--- src/rtl/dma_fifo_pkg.sv ---
// dma_fifo_pkg: width helpers and keep-mask generation for the DMA gearbox FIFO.
package dma_fifo_pkg;
  function automatic int clog2_safe(input int n);
    return (n < 2) ? 1 : $clog2(n);
  endfunction
  function automatic int unit_w(input int iw, input int ow);
    return (iw < ow) ? iw : ow;
  endfunction
  function automatic int units(input int w, input int iw, input int ow);
    return w / unit_w(iw, ow);
  endfunction
  function automatic int cnt_w(input int depth);
    return $clog2(depth) + 1;
  endfunction
  function automatic logic [63:0] keep_mask(input int n, input int lim);
    int c;
    c = (n > lim) ? lim : n;
    return (c >= 64) ? '1 : ((64'd1 << c) - 64'd1);
  endfunction
endpackage

--- src/rtl/dma_unit_ram.sv ---
// dma_unit_ram: unit-wide register array with a multi-unit modulo write port and FWFT read port.
module dma_unit_ram #(
  parameter int U = 32,
  parameter int DEPTH = 16,
  parameter int AW = 4,
  parameter int IN_UNITS = 2,
  parameter int OUT_UNITS = 1
) (
  input  logic                    clk,
  input  logic                    we,
  input  logic [AW-1:0]           waddr,
  input  logic [IN_UNITS*U-1:0]   wdata,
  input  logic [AW-1:0]           raddr,
  output logic [OUT_UNITS*U-1:0]  rdata
);
  logic [U-1:0] mem [DEPTH];
  always_ff @(posedge clk)
    if (we)
      for (int i = 0; i < IN_UNITS; i++) mem[waddr + AW'(i)] <= wdata[i*U +: U];
  for (genvar r = 0; r < OUT_UNITS; r++) begin : g_rd
    assign rdata[r*U +: U] = mem[raddr + AW'(r)];
  end
endmodule

--- src/rtl/dma_gearbox_fifo.sv ---
// dma_gearbox_fifo: width-converting staging FIFO with drain-mode partial beats and level thresholds.
module dma_gearbox_fifo
  import dma_fifo_pkg::*;
#(
  parameter int IN_WIDTH = 64,
  parameter int OUT_WIDTH = 32,
  parameter int DEPTH = 16,
  localparam int U = unit_w(IN_WIDTH, OUT_WIDTH),
  localparam int IN_UNITS = units(IN_WIDTH, IN_WIDTH, OUT_WIDTH),
  localparam int OUT_UNITS = units(OUT_WIDTH, IN_WIDTH, OUT_WIDTH),
  localparam int CW = cnt_w(DEPTH),
  localparam int AW = clog2_safe(DEPTH)
) (
  input  logic                 clk,
  input  logic                 rst_n,
  input  logic                 clear,
  input  logic                 in_valid,
  output logic                 in_ready,
  input  logic [IN_WIDTH-1:0]  in_data,
  output logic                 out_valid,
  input  logic                 out_ready,
  output logic [OUT_WIDTH-1:0] out_data,
  output logic [OUT_UNITS-1:0] out_keep,
  input  logic                 drain,
  input  logic [CW-1:0]        af_thresh,
  input  logic [CW-1:0]        ae_thresh,
  output logic                 almost_full,
  output logic                 almost_empty,
  output logic [CW-1:0]        ocup_cnt,
  output logic [CW-1:0]        free_cnt
);
  logic [CW-1:0] wr_ptr, rd_ptr, pop_n;
  logic [OUT_WIDTH-1:0] rdata;
  logic full_beat, part_beat, push, pop;
  assign ocup_cnt = wr_ptr - rd_ptr;
  assign free_cnt = CW'(DEPTH) - ocup_cnt;
  assign in_ready = free_cnt >= CW'(IN_UNITS);
  assign full_beat = ocup_cnt >= CW'(OUT_UNITS);
  assign part_beat = drain && (ocup_cnt != '0);
  assign out_valid = full_beat || part_beat;
  assign pop_n = full_beat ? CW'(OUT_UNITS) : ocup_cnt;
  assign out_keep = out_valid ? OUT_UNITS'(keep_mask(int'(pop_n), OUT_UNITS)) : '0;
  assign push = in_valid && in_ready;
  assign pop = out_valid && out_ready;
  assign almost_full = ocup_cnt >= af_thresh;
  assign almost_empty = ocup_cnt <= ae_thresh;
  // Units beyond the keep mask read stale storage, so they are forced to zero.
  for (genvar r = 0; r < OUT_UNITS; r++) begin : g_out
    assign out_data[r*U +: U] = out_keep[r] ? rdata[r*U +: U] : '0;
  end
  always_ff @(posedge clk or negedge rst_n)
    if (!rst_n) begin
      wr_ptr <= '0;
      rd_ptr <= '0;
    end else if (clear) begin
      wr_ptr <= '0;
      rd_ptr <= '0;
    end else begin
      if (push) wr_ptr <= wr_ptr + CW'(IN_UNITS);
      if (pop) rd_ptr <= rd_ptr + pop_n;
    end
  dma_unit_ram #(
    .U(U), .DEPTH(DEPTH), .AW(AW), .IN_UNITS(IN_UNITS), .OUT_UNITS(OUT_UNITS)
  ) u_ram (
    .clk(clk),
    .we(push && !clear),
    .waddr(wr_ptr[AW-1:0]),
    .wdata(in_data),
    .raddr(rd_ptr[AW-1:0]),
    .rdata(rdata)
  );
endmodule

--- config.mk ---
export PLATFORM = ihp-sg13g2
export DESIGN_NAME = dma_gearbox_fifo
export DESIGN_NICKNAME = d
export VERILOG_FILES = /design/src/rtl/dma_fifo_pkg.sv /design/src/rtl/dma_unit_ram.sv /design/src/rtl/dma_gearbox_fifo.sv
export SDC_FILE = /design/constraint.sdc
export NUM_CORES = 1
export LEC_CHECK = 0
export BUFFER_PORTS_ARGS = -buffer_cell sg13g2_buf_2
export CORE_ASPECT_RATIO = 0.9
export CORE_UTILIZATION = 60
export DETAILED_ROUTE_END_ITERATION = 16
export GPL_TIMING_DRIVEN = 0
export PLACE_DENSITY = 0.93
export SKIP_CTS_REPAIR_TIMING = 1
export SLEW_MARGIN = 20
export SYNTH_ARGS = -nofsm -noshare
export SYNTH_HDL_FRONTEND = slang
export SYNTH_SLANG_ARGS = --single-unit
--- constraint.sdc ---
create_clock -name clk -period 2.47 [get_ports clk]
set_input_delay 0.741 -clock clk [delete_from_list [all_inputs] [get_ports clk]]
set_output_delay 0.741 -clock clk [all_outputs]
set_load 0.03 [all_outputs]
==> results of run 1 <==
==> power by group <==
| group | internal, W | switching [W] |
|---|---|---|
| Sequential | 0.0143 | 0.000932 |
| Combinational | 0.00308 | 0.00259 |
| Clock | 0.00576 | 0.00286 |
| Total | 0.0231 | 0.00638 |
==> cells in the mapped netlist, drive strengths merged <==
library cell / n / share of area (%)
a21o: 2 / 0.057
a21oi: 9 / 0.19
a221oi: 3 / 0.097
a22oi: 1 / 0.024
and2: 1 / 0.020
and3: 2 / 0.057
and4: 1 / 0.032
buf: 174 / 5.3
dfrbpq: 521 / 57
inv: 13 / 0.17
mux2: 512 / 21
mux4: 160 / 14
nand2: 8 / 0.15
nand2b: 3 / 0.085
nand3: 8 / 0.16
nand4: 1 / 0.024
nor2: 20 / 0.33
nor2b: 34 / 0.70
nor3: 7 / 0.16
nor4: 1 / 0.049
o21ai: 6 / 0.12
or2: 3 / 0.061
or3: 2 / 0.057
tiehi: 1 / 0.016
xnor2: 15 / 0.49
xor2: 5 / 0.16
==> flip-flops by register name (all words and copies together), names as in the netlist <==
signal / flops
u_ram.mem: 512
wr_ptr: 4
rd_ptr: 5
==> metal layers <==
layer,share of wire [%],GRT usage (%)
Metal2,51,36.6
Metal3,39,21.0
Metal4,10,1.90
Metal5,0.088,0
==> area by class of cell <==
class / instances / area [µm²] / share of cell area (%)
sequential: 521 / 25500 / 45.6
multi-input combinational: 804 / 16800 / 30.0
clock buffer: 98 / 4450 / 7.95
tie: 512 / 3720 / 6.64
buffer: 172 / 2800 / 5.01
timing repair buffer: 184 / 2540 / 4.54
inverter: 13 / 92.5 / 0.165
clock inverter: 1 / 5.44 / 0.00973
==> cells by family (layout without fill, tap and decap cells) <==
kind of cell    after synthesis  count (layout)  synth area share [%]
other cells                   1             512                0.0162
simple gates                 91              91                  1.88
xor+xnor                     20              20                 0.649
flops                       521             521                  57.1
compound gates               21              21                 0.495
mux                         672             672                  34.4
buf+inv                     187             468                  5.47
==> worst max-delay path: stages (launching register included) <==
cell and delay (ns):
dfrbpq_2 0.22, buf_1 0.14, xnor2_1 0.11, buf_2 0.10, buf_4 0.11, inv_1 0.07, o21ai_1 0.14, nand3_1 0.14
o21ai_1 0.09, nand3_1 0.10, a21oi_1 0.10, o21ai_1 0.08, buf_2 0.12
==> final timing paths <==
check,to,slack (ns),depth (start not counted)
worst max register to register,u_ram.mem[8][3],-0.02,12
min in group asynchronous,wr_ptr[2],0.59,1
max in group asynchronous,rd_ptr[3],1.59,2
worst min-delay path,u_ram.mem[12][29],0.32,1
worst max-delay path,almost_empty,-0.11,12
worst min register to register,u_ram.mem[12][29],0.32,1
==> per-stage QoR <==
step	setup WS, ns	hold slack (ns)	TNS [ns]	power, W	instances
3_3_place_gp	-0.140	0.308	-1.89	0.0194	2085
2_1_floorplan	0.358	0.299	0	0.0183	2024
3_5_place_dp	-0.911	0.309	-81.89	0.0198	2185
4_1_cts	-1.30	0.316	-109.19	0.0284	2284
5_1_grt	-0.227	0.323	-3.37	0.0301	2305
6_report	-0.106	0.315	-0.647	0.0295	2305
==> flow_metrics.env, run 1 <==
export IMPL_initial_core_util_pct=60.6
export IMPL_drt_wl_total_um=118000
export IMPL_cp_max_fo=6
export IMPL_utilization_pct=75.8
export IMPL_violations="fanout limit, setup timing"
export IMPL_grt_pass1_vias=16400
export IMPL_critPathLaunchType="flip-flop"
export IMPL_grt_overflow=0
export IMPL_syn_area_per_cell_um2=29.6
export IMPL_slew_limit_headroom_pct=80.7
export IMPL_syn_area_mm2=0.0447
export IMPL_hpwl_um=71100
export IMPL_tightest_slew_ns=0.483
export IMPL_min_period_ns=2.58
export IMPL_status="complete, but fails checks"
export IMPL_port_buffers=61
export IMPL_finalMaxSlewViolations=0
export IMPL_r2r_start="rd_ptr[3]"
export IMPL_die_y_um=294
export IMPL_grt_pass1_wl_um=150000
export IMPL_drtAntennaViolNets=0
export IMPL_p_leak_nw=1700
export IMPL_ctsHtreeMaxLevel=4
export IMPL_grtUsageTotal_pct=14.5
export IMPL_drt_iter0_drc=1880
export IMPL_p_per_area_mw_per_mm2=527
export IMPL_num_rows=68
export IMPL_die_area_mm2=0.0949
export IMPL_peakVddDrop_mv=19.5
export IMPL_drc=0
export IMPL_layout_commonest_cell="dfrbpq_1"
export IMPL_syn2layout_area_growth_pct=25.1
export IMPL_max_freq_ghz=0.388
export IMPL_min_delay_start="u_ram.mem[12][29]"
export IMPL_worstSkewPairLatency_ns=0.34
export IMPL_yosys_register_bits=521
export IMPL_wl_metal4_um=12100
export IMPL_antenna_found_initial=0
export IMPL_path_class="reg -> out"
export IMPL_hold_viol=0
export IMPL_skew_ns=0.0150
export IMPL_syn_inst=1513
export IMPL_fanout_violations=1
export IMPL_nets=2371
export IMPL_cp_end_kind="output pin"
export IMPL_crit_arrival_ns=1.83
export IMPL_dr_wl_metal3_um=45800
export IMPL_design_area_mm2=0.0559
export IMPL_die_x_um=323
export IMPL_viasPerCell=7.36
export IMPL_fin_crit_sh_pct=104
export IMPL_ys_warn_count=1
export IMPL_clk_path_buf_depth=3
export IMPL_rsz0062_at_grt="true"
export IMPL_tap_cells=0
export IMPL_drive_gt1_share_pct=16.1
export IMPL_seq_area_frac_synth_pct=57.1
export IMPL_vias=16954
export IMPL_cts_sinks=521
export IMPL_grt_max_degree=17
export IMPL_clkSlewWorstSetupHoldPaths_ns=0.02
export IMPL_place_area_mm2=0.0497
export IMPL_required_ns=1.73
export IMPL_cap_violations=0
export IMPL_cts_root_buf="buf_16"
export IMPL_cp_startpoint="rd_ptr[1]"
export IMPL_firstDrtPassIters=5
export IMPL_wl_metal2_um=59700
export IMPL_setup_viol=19
export IMPL_synth_distinct_cells=38
export IMPL_final_cell_mix="518 x dfrbpq_1, 512 x mux2_1, 512 x tiehi, 160 x mux4_1, 124 x buf_16"
export IMPL_routedWlPerCell_um=51.0
export IMPL_layout_setup_ws_ns=-0.106
export IMPL_n_antenna_cell=0
export IMPL_cts_tree="done"
export IMPL_core_mm2=0.0738
export IMPL_fill_cells=2286
export IMPL_io_pin_count=127
export IMPL_cts_made_buffers=83
export IMPL_min_path_type="reg -> reg"
export IMPL_routabilityCongestion=0.482
Note: power is estimated with default switching activity, not from simulation.
==> run 2, diff against run 1 <==
--- a/config.mk
+++ b/config.mk
@@ -7,6 +7,7 @@
 export LEC_CHECK = 0
 export BUFFER_PORTS_ARGS = -buffer_cell sg13g2_buf_2
 export CORE_ASPECT_RATIO = 0.9
+export CORE_MARGIN = 20
 export CORE_UTILIZATION = 60
 export DETAILED_ROUTE_END_ITERATION = 16
 export GPL_TIMING_DRIVEN = 0
==> run 2 against run 1 <==
Net effect: critical path depth shrank 1; via count shrank 0.44%; setup slack better by 0.013 ns; the run still ends with fanout limit, setup timing unresolved; combinational power is 9.5% higher.
==> flow_metrics.env, run 2 (synthesis gave the netlist of run 1 again) <==
export IMPL_status="complete, but fails checks"
export IMPL_violations="fanout limit, setup timing"
export IMPL_max_freq_ghz=0.390
export IMPL_die_y_um=299
export IMPL_cp_end_kind="output pin"
export IMPL_num_rows=67
export IMPL_syn2layout_area_growth_pct=27.1
export IMPL_total_power_w=0.0300
export IMPL_tns_ns=-0.195
export IMPL_finalMaxSlewViolations=0
export IMPL_p_per_area_mw_per_mm2=528
export IMPL_tap_cells=0
export IMPL_cap_violations=0
export IMPL_seq_area_mm2=0.0255
export IMPL_grtUsageTotal_pct=13.2
export IMPL_required_ns=1.73
export IMPL_drive_gt1_share_pct=16.9
export IMPL_io_pin_count=127
export IMPL_die_area_mm2=0.0980
export IMPL_setup_viol=4
export IMPL_worst_r2r_endpoint="u_ram.mem[4][25]"
export IMPL_r2r_start="rd_ptr[1]"
export IMPL_grt_overflow=0
export IMPL_n_antenna_cell=0
export IMPL_min_delay_start="u_ram.mem[2][4]"
export IMPL_top_register="u_ram.mem"
export IMPL_fin_crit_sh_pct=104
export IMPL_routedWlPerCell_um=50.2
export IMPL_peakVddDrop_mv=8.74
export IMPL_initial_core_util_pct=61.4
export IMPL_port_buffers=61
export IMPL_pre_cts_ws_ns=-0.983
export IMPL_cp_max_fo=5
export IMPL_hold_viol=0
export IMPL_largest_reg_flops=512
export IMPL_rr_worst_depth=14
export IMPL_antenna_found_initial=0
export IMPL_top_regs="u_ram.mem (512), rd_ptr (5), wr_ptr (4)"
export IMPL_multiInputGateArea_mm2=0.0168
export IMPL_cts_tree="done"
export IMPL_min_period_ns=2.56
export IMPL_slew_limit_headroom_pct=82.3
export IMPL_firstDrtPassIters=5
export IMPL_cts_made_buffers=83
export IMPL_grt_max_degree=17
export IMPL_skew_ns=0.0152
export IMPL_rsz0062_at_grt="true"
export IMPL_drt_wl_total_um=116000
export IMPL_final_cell_mix="517 x dfrbpq_1, 512 x mux2_1, 512 x tiehi, 160 x mux4_1, 139 x buf_16"
export IMPL_hpwl_um=70800
export IMPL_p_leak_nw=1630
export IMPL_drc=0
export IMPL_vias=16880
export IMPL_clkSlewWorstSetupHoldPaths_ns=0.03
export IMPL_cts_sinks=521
export IMPL_layout_commonest_cell="dfrbpq_1"
export IMPL_whs_path_depth=1
export IMPL_cts_root_buf="buf_16"
export IMPL_min_path_type="reg -> reg"
export IMPL_timing_reg2reg_setup_slack_ns=0.09
export IMPL_fanout_violations=1
export IMPL_viasPerCell=7.28
export IMPL_utilization_pct=78.1
export IMPL_grt_pass1_vias=16056
export IMPL_min_to="u_ram.mem[2][4]"
export IMPL_grt_pass1_wl_um=144000
export IMPL_core_mm2=0.0728
export IMPL_worstSkewPairLatency_ns=0.34
export IMPL_crit_arrival_ns=1.82
export IMPL_nets=2385
export IMPL_tightest_slew_ns=0.444
export IMPL_path_class="reg -> out"
export IMPL_fill_cells=2077
export IMPL_critPathLaunchType="flip-flop"
export IMPL_drt_iter0_drc=1659
export IMPL_die_x_um=328
export IMPL_clk_path_buf_depth=3
export IMPL_ctsHtreeMaxLevel=4
export IMPL_routabilityCongestion=0.497
export IMPL_drtAntennaViolNets=0
export IMPL_layout_setup_ws_ns=-0.0933
==> run 2: cell type report <==
type,instances,area share [%]
sequential,521,44.9
multi-input combinational,804,29.6
clock buffer,98,7.82
tie,512,6.54
timing repair buffer,198,5.51
buffer,172,5.41
inverter,13,0.166
clock inverter,1,0.00958
==> run 2: power by group <==
group,switching [W],internal (W)
sequential,0.000900,0.0143
combinational,0.00266,0.00355
clock,0.00286,0.00576
total,0.00643,0.0236
==> run 2: how the worst max path moves through the flow <==
stage,start,endpoint,slack (ns),cells after the start
final,rd_ptr[1],almost_full,-0.09,11
after global routing,rd_ptr[1],almost_full,-0.18,11
after CTS,rd_ptr[2],out_data[24],-1.36,10
after detailed placement,rd_ptr[2],out_data[24],-0.98,10
after global placement,rd_ptr[2],out_data[31],-0.15,7
after floorplan,rd_ptr[2],out_data[10],0.36,6
==> run 2: stage by stage <==
stage	std cells	instance area, µm²	hold slack, ns
final	2319	56800	0.315
after detailed placement	2185	49700	0.310
after global routing	2319	56800	0.323
after floorplan	2024	48400	0.299
after global placement	2085	49000	0.308
after CTS	2284	54200	0.316
==> run 2: metal layers <==
layer	up-vias	GRT usage, %	wire, µm	share of wire [%]
Metal4	17	0.628	10100	8.7
Metal3	1079	19.9	45900	39
Metal1	7265	-	-	-
Metal5	-	0	65	0.056
Metal2	8519	33.9	60400	52
==> run 2: worst max-delay path, cell delays in order, from the launching register on <==
cell	delay, ns
dfrbpq_2	0.23
buf_16	0.09
buf_16	0.07
nand2_2	0.05
a221oi_1	0.22
o21ai_1	0.12
a21oi_1	0.11
xnor2_1	0.19
buf_2	0.15
nor2_1	0.05
or2_1	0.12
buf_8	0.09
